**src/rtl/vram_arbiter.sv**
```systemverilog
// vram_arbiter: single-port VRAM arbiter between scanout fetch and CPU port.
// Scanout reads have absolute priority. CPU accesses use the cycles where
// scan_req is low. Define VRAM_ARB_STATS_EN to add the cpu_wait_max port
// (longest consecutive WAIT time of any CPU transaction, saturating).
module vram_arbiter #(
    parameter int unsigned ADDR_WIDTH = 16,
    parameter int unsigned DATA_WIDTH = 12
) (
    input  logic                  clk_25m,
    input  logic                  rst_n,
    input  logic                  scan_req,
    input  logic [ADDR_WIDTH-1:0] scan_addr,
    output logic [DATA_WIDTH-1:0] scan_rdata,
    output logic                  scan_rvalid,
    input  logic                  cpu_req,
    input  logic                  cpu_we,
    input  logic [ADDR_WIDTH-1:0] cpu_addr,
    input  logic [DATA_WIDTH-1:0] cpu_wdata,
    output logic                  cpu_ack,
    output logic [DATA_WIDTH-1:0] cpu_rdata,
    output logic                  mem_en,
    output logic                  mem_we,
    output logic [ADDR_WIDTH-1:0] mem_addr,
    output logic [DATA_WIDTH-1:0] mem_wdata,
`ifdef VRAM_ARB_STATS_EN
    output logic [15:0]           cpu_wait_max,
`endif
    input  logic [DATA_WIDTH-1:0] mem_rdata
);

    typedef enum logic [2:0] {
        S_IDLE  = 3'd0,
        S_WAIT  = 3'd1,
        S_ISSUE = 3'd2,
        S_RDATA = 3'd3,
        S_DONE  = 3'd4
    } state_e;

    state_e                  state_q, state_d;
    logic                    cpu_ack_q, cpu_ack_d;
    logic [DATA_WIDTH-1:0]   cpu_rdata_q, cpu_rdata_d;
    logic                    mem_en_q, mem_en_d;
    logic                    mem_we_q, mem_we_d;
    logic [ADDR_WIDTH-1:0]   mem_addr_q, mem_addr_d;
    logic [DATA_WIDTH-1:0]   mem_wdata_q, mem_wdata_d;
    logic [1:0]              scan_v_q;
    logic                    scan_rvalid_q;
    logic [DATA_WIDTH-1:0]   scan_rdata_q;

    // Owner selection, CPU FSM next state and next values of registered outputs
    always_comb begin
        state_d     = state_q;
        cpu_ack_d   = 1'b0;
        cpu_rdata_d = cpu_rdata_q;
        mem_en_d    = 1'b0;
        mem_we_d    = 1'b0;
        mem_addr_d  = mem_addr_q;
        mem_wdata_d = mem_wdata_q;

        if (scan_req) begin
            mem_en_d   = 1'b1;
            mem_addr_d = scan_addr;
        end

        case (state_q)
            S_IDLE: begin
                if (cpu_req) state_d = S_WAIT;
            end
            S_WAIT: begin
                if (!cpu_req) begin
                    state_d = S_IDLE;
                end else if (!scan_req) begin
                    mem_en_d    = 1'b1;
                    mem_we_d    = cpu_we;
                    mem_addr_d  = cpu_addr;
                    mem_wdata_d = cpu_wdata;
                    // Write ack lands in the same cycle as the RAM write
                    cpu_ack_d   = cpu_we;
                    state_d     = S_ISSUE;
                end
            end
            S_ISSUE: begin
                // mem_we_q is high in ISSUE exactly when the issued op is a write
                state_d = mem_we_q ? S_DONE : S_RDATA;
            end
            S_RDATA: begin
                cpu_ack_d   = 1'b1;
                cpu_rdata_d = mem_rdata;
                state_d     = S_DONE;
            end
            S_DONE: begin
                state_d = S_IDLE;
            end
            default: begin
                state_d = S_IDLE;
            end
        endcase
    end

    // FSM state and CPU/RAM-side output registers
    always_ff @(posedge clk_25m or negedge rst_n) begin
        if (!rst_n) begin
            state_q     <= S_IDLE;
            cpu_ack_q   <= 1'b0;
            cpu_rdata_q <= '0;
            mem_en_q    <= 1'b0;
            mem_we_q    <= 1'b0;
            mem_addr_q  <= '0;
            mem_wdata_q <= '0;
        end else begin
            state_q     <= state_d;
            cpu_ack_q   <= cpu_ack_d;
            cpu_rdata_q <= cpu_rdata_d;
            mem_en_q    <= mem_en_d;
            mem_we_q    <= mem_we_d;
            mem_addr_q  <= mem_addr_d;
            mem_wdata_q <= mem_wdata_d;
        end
    end

    // Scanout read tracking: request -> RAM cycle -> data cycle -> registered output
    always_ff @(posedge clk_25m or negedge rst_n) begin
        if (!rst_n) begin
            scan_v_q      <= 2'b00;
            scan_rvalid_q <= 1'b0;
            scan_rdata_q  <= '0;
        end else begin
            scan_v_q      <= {scan_v_q[0], scan_req};
            scan_rvalid_q <= scan_v_q[1];
            if (scan_v_q[1]) scan_rdata_q <= mem_rdata;
        end
    end

    assign scan_rdata  = scan_rdata_q;
    assign scan_rvalid = scan_rvalid_q;
    assign cpu_ack     = cpu_ack_q;
    assign cpu_rdata   = cpu_rdata_q;
    assign mem_en      = mem_en_q;
    assign mem_we      = mem_we_q;
    assign mem_addr    = mem_addr_q;
    assign mem_wdata   = mem_wdata_q;

`ifdef VRAM_ARB_STATS_EN
    localparam int unsigned STAT_W = 16;

    logic [STAT_W-1:0] wait_cnt_q, wait_cnt_d;
    logic [STAT_W-1:0] wait_max_q, wait_max_d;

    // Saturating run length of the current WAIT stay and its running maximum
    always_comb begin
        wait_cnt_d = '0;
        wait_max_d = wait_max_q;
        if (state_q == S_WAIT) begin
            wait_cnt_d = (wait_cnt_q == '1) ? wait_cnt_q : wait_cnt_q + STAT_W'(1);
            if (wait_cnt_d > wait_max_q) wait_max_d = wait_cnt_d;
        end
    end

    // Statistics registers
    always_ff @(posedge clk_25m or negedge rst_n) begin
        if (!rst_n) begin
            wait_cnt_q <= '0;
            wait_max_q <= '0;
        end else begin
            wait_cnt_q <= wait_cnt_d;
            wait_max_q <= wait_max_d;
        end
    end

    assign cpu_wait_max = wait_max_q;
`endif

endmodule

```
**config.mk**
```make
export PLATFORM = asap7
export DESIGN_NAME = vram_arbiter
export DESIGN_NICKNAME = d
export VERILOG_FILES = /design/src/rtl/vram_arbiter.sv
export SDC_FILE = /design/constraint.sdc
export NUM_CORES = 1
export LEC_CHECK = 0
export BUFFER_PORTS_ARGS = -buffer_cell BUFx2_ASAP7_75t_R
export CORE_MARGIN = 1.5
export CORE_UTILIZATION = 47
export CORNER = TC
export DETAILED_ROUTE_END_ITERATION = 7
export PLACE_DENSITY_LB_ADDON = 0.2
export SLEW_MARGIN = 20
export SYNTH_ARGS = -nofsm -noshare
export SYNTH_HDL_FRONTEND = slang
export SYNTH_SLANG_ARGS = --single-unit
```
**constraint.sdc**
```tcl
# times in ps, capacitances in fF
create_clock -name clk_25m -period 215 [get_ports clk_25m]
set_input_delay 32.25 -clock clk_25m [delete_from_list [all_inputs] [get_ports clk_25m]]
set_output_delay 32.25 -clock clk_25m [all_outputs]
set_load 5 [all_outputs]
```
==> results of run 1 <==
==> registers in the layout, summed over array words and instances, names as in the netlist <==
| signal | cells |
|---|---|
| mem_we | 1 |
| mem_addr | 16 |
| mem_wdata | 12 |
| cpu_rdata | 12 |
| scan_rvalid | 1 |
| cpu_ack | 1 |
| state_q | 3 |
| mem_en | 1 |
| scan_v_q | 2 |
| scan_rdata | 12 |
==> power by group <==
group / leakage (nW) / switching [mW] / total [mW] / internal [mW]
combinational: 31.2 / 0.435 / 0.760 / 0.325
sequential: 10.8 / 0.0393 / 0.481 / 0.442
clock: 2.15 / 0.131 / 0.257 / 0.126
total: 44.2 / 0.606 / 1.50 / 0.893
==> area by class of cell <==
type	instances	area, µm²	area share [%]
clock buffer	13	1.473	2.312
clock inverter	3	0.2624	0.4120
inverter	64	2.829	4.440
multi-input combinational	135	15.41	24.19
sequential	61	23.12	36.30
tap	70	2.041	3.204
tie	61	2.668	4.189
timing repair buffer	203	15.89	24.95
==> cell families (layout without fill, tap and decap cells) <==
| kind of cell | count (synthesis) | count (layout) |
|---|---|---|
| AO/OA/AOI/OAI | 56 | 56 |
| buffers and inverters | 87 | 283 |
| flip-flops | 61 | 61 |
| other | 1 | 61 |
| AND/OR/NAND/NOR | 79 | 79 |
==> synth_stat cells <==
| library cell | count | area [µm²] |
|---|---|---|
| AO21x1 | 23 | 2.012 |
| INVx2 | 1 | 0.05832 |
| BUFx12f | 1 | 0.2624 |
| AOI21x1 | 1 | 0.1166 |
| OR5x1 | 16 | 1.866 |
| OR2x2 | 2 | 0.1750 |
| BUFx2 | 17 | 1.239 |
| NAND2x1 | 16 | 1.400 |
| OA211x2 | 2 | 0.2333 |
| BUFx6f | 4 | 0.5832 |
| NAND2x2 | 1 | 0.1458 |
| AND2x4 | 1 | 0.1458 |
| AND2x2 | 12 | 1.050 |
| BUFx4f | 1 | 0.1166 |
| OA221x2 | 16 | 3.732 |
| OR4x1 | 13 | 1.327 |
| AND3x1 | 4 | 0.3499 |
| NOR2x1 | 1 | 0.08748 |
| OA21x2 | 14 | 1.429 |
| AND4x1 | 13 | 1.327 |
| TIEHIx1 | 1 | 0.04374 |
| DFFASRHQNx1 | 61 | 23.12 |
| INVx1 | 63 | 2.756 |
==> how the worst min path moves through the flow <==
stage / start / to / slack [ps] / cells past startpoint
finish: mem_rdata[7] / scan_rdata[7] / 6 / 3
global route: mem_rdata[7] / scan_rdata[7] / 0.04 / 3
CTS: mem_rdata[3] / scan_rdata[3] / 0.03 / 3
detailed placement: scan_v_q[0] / scan_v_q[1] / 48 / 1
global placement: scan_v_q[0] / scan_v_q[1] / 47 / 1
floorplan: rst_n / cpu_ack / 11 / 0
==> timing repair <==
item / in CTS / in global routing
resized for setup: 0 / 6
cloned: 0 / 2
pin swaps: 5 / 14
setup buffers: 1 / 12
hold endpoints to repair: 101 / 17
hold buffers: 43 / 11
setup endpoints to repair: 18 / 54
==> cell usage in the layout, fill, tap and decap left out, drive strengths merged <==
master / synthesis / routed
DFFASRHQN: 61 / 61
AND2: 13 / 13
AND3: 4 / 4
INV: 64 / 67
AO21: 23 / 23
NAND2: 17 / 17
AOI21: 1 / 1
TIEHI: 1 / 61
OR2: 2 / 2
OR5: 16 / 16
AND4: 13 / 13
OA21: 14 / 14
OR4: 13 / 13
OA221: 16 / 16
NOR2: 1 / 1
OA211: 2 / 2
BUF: 23 / 216
==> critical path: stages (launching register included) <==
cell and delay [ps]:
DFFASRHQNx1 65, BUFx3 23, AND2x4 24, AND3x1 30
BUFx6f 28, OA221x2 25
==> metal layers <==
metal | global-route usage (%) | share of wire, %
M7 | 0 | 0
M6 | 0 | 0
M5 | 5.001 | 8.3
M4 | 2.480 | 10
M3 | 15.23 | 48
M2 | 16.93 | 34
==> per-stage QoR <==
step | instances | cell area, µm² | hold WS (ps) | power (mW)
finish | 610 | 63.70 | 5.539 | 1.499
global placement | 525 | 56.60 | 46.88 | 1.188
floorplan | 344 | 46.20 | 11.09 | 1.007
CTS | 585 | 61.56 | 0.02987 | 1.461
detailed placement | 525 | 56.60 | 47.81 | 1.194
global route | 610 | 63.70 | 0.03783 | 1.547
==> impl_metrics.csv, run 1 <==
group,metric,value,unit
route,vias_per_cell,6.030,
status,failed_checks,"setup timing",
die,die_y,12.63,µm
setup_path,start_kind,"register",
yosys,avgSynthCellArea,0.1535,µm²
finish,area.growth.synth_to_final,46.17,%
grt,grt_max_degree,62,
die,fp.coreArea,90.83,µm²
setup_path,cp_max_fo,17,
sta,setup_ws,-2.007,ps
yosys,yosys.area_share.simple,18.07,%
die,rows,35,
die,io_pins,117,
grt,grt_pass1_wl,1679,µm
yosys,syn_inst,284,
sta,fin_crit_sh,100.9,%
sta,min_period,217.0,ps
status,outcome,"complete, but fails checks",
route,drc,0,
yosys,syn_area,43.58,µm²
grt,track_usage,8.021,%
setup_path,r2r_setup_slack,-2,ps
sta,rsz0062_at_grt,"true",
sta,relSlewSlack,67.58,%
clocking,htree_levels,3,
sta,hold_violations,0,
sta,drv_slew,0,
clocking,cts_sinks,61,
placed_design,place_congestion,0.5366,
route,drt_iter0_markers,125,
route,wl_m2,368,µm
clocking,clk_pin_slew,33,ps
setup_path,critPathKind,"register to register",
yosys,synth_warnings,1,
yosys,synth-compound-area-share,17.26,%
die,die_x,12.63,µm
yosys,synthXorXnorAreaFrac,0,%
finish,fin_util,70.13,%
sta,fin_setup_tns,-3.288,ps
clocking,root_buffer,"BUFx2",
power_and_ir_drop,ir_drop,0.007548,V
sta,worstMarginPinSlew,103.7,ps
setup_path,endpoint_kind,"register",
power_and_ir_drop,p_leak,44.18,nW
finish,drive_gt1_share,50.00,%
sta,clock_skew,5.399,ps
setup_path,rr_worst_depth,5,
clocking,insertion_delay,62,ps
setup_path,r2r-end,"mem_addr[12]",
setup_path,startpoint,"state_q[1]",
grt,grt_overflow,0,
yosys,synthAdderAreaFrac,0,%
setup_path,worstPathRequired,259,ps
setup_path,r2r-start,"state_q[1]",
finish,n_antenna_cell,0,
job,cap_viol_max_count,0,
die,initial_utilization,47.98,%
route,vias,3678,
setup_path,critPathArrivalTime,261,ps
yosys,ys_seq_area_share,53.06,%
die,design.die.area,159.5,µm²
placed_design,post-place-ws,1.855,ps
route,wire_per_inst,1.784,µm
yosys,ys_types,23,
yosys,synth_comb_area_leader,"simple AND/OR/NAND/NOR gates",
route,wl_m4,111,µm
sta,final-setup-viol-count,5,
route,ant_nets,0,
power_and_ir_drop,power_density,23530,nW/µm²
route,wl_m3,517,µm
placed_design,portBuffers,116,
clocking,numCtsBuffers,9,
yosys,synth_seq_cells,61,
grt,first_global_vias,3466,
sta,fmax,4608,MHz
route,drt_wl_total,1088,µm
finish,fin_nets,596,
clocking,clockBufferDepth,2,
finish,fillers,504,
setup_path,crit_end,"mem_addr[12]",
route,firstDrtPassIters,3,
min_path,hp-class,"primary input to register",
placed_design,place_hpwl,773.4,µm
clocking,cts_tree,"done",
No activity file was read; power rests on OpenSTA's default activity.
==> run 2, diff against run 1 <==
Settings changed: CORE_MARGIN 1.5 to 1, CORE_UTILIZATION 47 to 48, CTS_BUF_LIST set to BUFx8_ASAP7_75t_R.
==> run 2 against run 1 <==
Effect of this change: the flow now finishes without violations; count of clock-buffer cells in the layout shrank 4; sequential share of layout area grew 2.6 points; non-clock buffer count shrank 60; hold slack lost 4.6 ps; total power grew 0.21%; critical path depth shrank 1; largest cell class unchanged; first-iteration DRC count shrank 12%; register-to-register slack gained 6 ps; sequential cell count is the same; fmax grew 2.9%; sequential power grew 1%.
==> impl_metrics.csv, run 2 (same netlist as run 1, synthesis figures left out) <==
group,metric,value,unit
grt,first_global_vias,3311,
setup_path,start_kind,"register",
setup_path,cpLargestDelayFamily,"flip-flops",
clocking,clk_pin_slew,16,ps
finish,fin_nets,536,
sta,hold_violations,0,
setup_path,endpoint_kind,"register",
grt,track_usage,8.825,%
clocking,root_buffer,"BUFx8",
clocking,cts_tree,"done",
route,vias_per_cell,6.181,
route,drc,0,
setup_path,critPathKind,"register to register",
sta,fin_crit_sh,98.06,%
sta,final-setup-viol-count,0,
clocking,cts_sinks,61,
finish,final_cells,548,
setup_path,critPathBufInv,2,
setup_path,critPathArrivalTime,257,ps
sta,fmax,4743,MHz
setup_path,crit_slowest_cell,"DFFASRHQNx1",
power_and_ir_drop,power_density,25260,nW/µm²
die,initial_utilization,50.24,%
sta,relSlewSlack,66.67,%
finish,layout_commonest_cell,"BUFx2",
setup_path,cp_slowest_stage_delay,66,ps
sta,clock_skew,3.040,ps
clocking,htree_levels,3,
sta,worstMarginPinSlew,106.7,ps
die,die_y,11.53,µm
clocking,numCtsBuffers,9,
route,vias,3387,
route,drt_iter0_markers,110,
sta,drv_slew,0,
finish,largest_reg_flops,16,
power_and_ir_drop,p_leak,40.02,nW
die,io_pins,117,
placed_design,place_hpwl,695.3,µm
setup_path,crit_chain,"BUFx3, BUFx6f, OR5x1, OA221x2",
finish,n_antenna_cell,0,
setup_path,cp_max_fo,22,
placed_design,dp_cells,522,
status,outcome,"completed",
die,die_x,11.53,µm
grt,grt_pass1_wl,1524,µm
die,fp.coreArea,86.75,µm²
sta,rsz0062_at_grt,"false",
grt,grt_overflow,0,
route,firstDrtPassIters,4,
route,wire_per_inst,1.730,µm
power_and_ir_drop,ir_drop,0.007344,V
die,design.die.area,132.9,µm²
clocking,clockBufferDepth,2,
clocking,insertion_delay,52,ps
die,rows,34,
finish,drive_gt1_share,43.54,%
finish,area.growth.synth_to_final,36.43,%
grt,grt_max_degree,62,
job,cap_viol_max_count,0,
sta,setup_ws,4.161,ps
route,drt_wl_total,948,µm
sta,min_period,210.8,ps
placed_design,portBuffers,116,
route,ant_nets,0,
finish,final_cell_mix,"BUFx2, INVx1, DFFASRHQNx1, TIEHIx1, AO21x1",
setup_path,worstPathRequired,261,ps
min_path,hp-class,"primary input to register",
placed_design,post-place-ws,1.816,ps
placed_design,place_congestion,0.5440,
run 2: cell count changes in the layout (fill, tap and decap cells not counted):
cell    change
BUFx8       +9
BUFx10      -4
BUFx2      -56
BUFx3      -12
AND3x2      -1
INVx5       +2
INVx3       +2
BUFx6f      -1
AND3x1      +1
run 2: per-stage QoR:
| stage | hold WS (ps) | power (mW) | util [%] | cell area (µm²) | setup TNS, ps |
|---|---|---|---|---|---|
| finish | 0.9750 | 1.502 | 68.54 | 59.46 | 0 |
| global route | 0.1914 | 1.548 | 68.54 | 59.46 | 0 |
| CTS | 0.02361 | 1.488 | 67.83 | 58.84 | 0 |
| detailed placement | 47.15 | 1.186 | 65.01 | 56.40 | 0 |
| global placement | 46.86 | 1.180 | 65.01 | 56.40 | 0 |
| floorplan | 11.09 | 1.007 | - | 46.20 | -7.629 |
run 2: layout make-up:
cell class,count,area (µm²)
Timing Repair Buffer,143,11.27
Tie cell,61,2.668
Tap cell,68,1.983
Inverter,64,2.829
Multi-Input combinational cell,135,15.40
Sequential cell,61,23.12
Clock inverter,7,0.6124
Clock buffer,9,1.575
Fill cell,503,27.29
run 2: path summary, 6_finish.rpt:
path,end,startpoint,cells after the start,slack (ps)
setup / recovery,mem_addr[7],state_q[0],4,4
hold / removal,scan_rdata[3],mem_rdata[3],2,1
setup reg to reg,mem_addr[7],state_q[0],4,4
hold reg to reg,scan_v_q[1],scan_v_q[0],1,44
max in group asynchronous,scan_rdata[9],rst_n,2,179
min in group asynchronous,mem_addr[2],rst_n,2,2
run 2: power breakdown:
part	switching (mW)	internal, mW	leakage, nW
logic	0.419	0.293	26.3
registers	0.0413	0.446	10.8
clock network	0.145	0.158	2.86
total	0.605	0.897	40.0
run 2: routing by layer:
| layer | part of all wire (%) | global-route usage, % | up-vias | wire length, µm |
|---|---|---|---|---|
| M7 | 0 | 0 | - | 0 |
| M3 | 47 | 16.85 | 235 | 446 |
| M6 | 0 | 0 | 0 | 0 |
| M5 | 7.2 | 4.668 | 0 | 68 |
| M4 | 10 | 3.646 | 75 | 97 |
| M2 | 35 | 18.58 | 1795 | 336 |
| M1 | - | - | 1282 | - |
run 2: repair_timing:
item,4_1_cts,5_1_grt
hold buffers,3,2
endpoints found under the setup margin,6,35
setup buffers,0,4
gates cloned,0,1
resized for setup,2,2
endpoints found under the hold margin,3,2
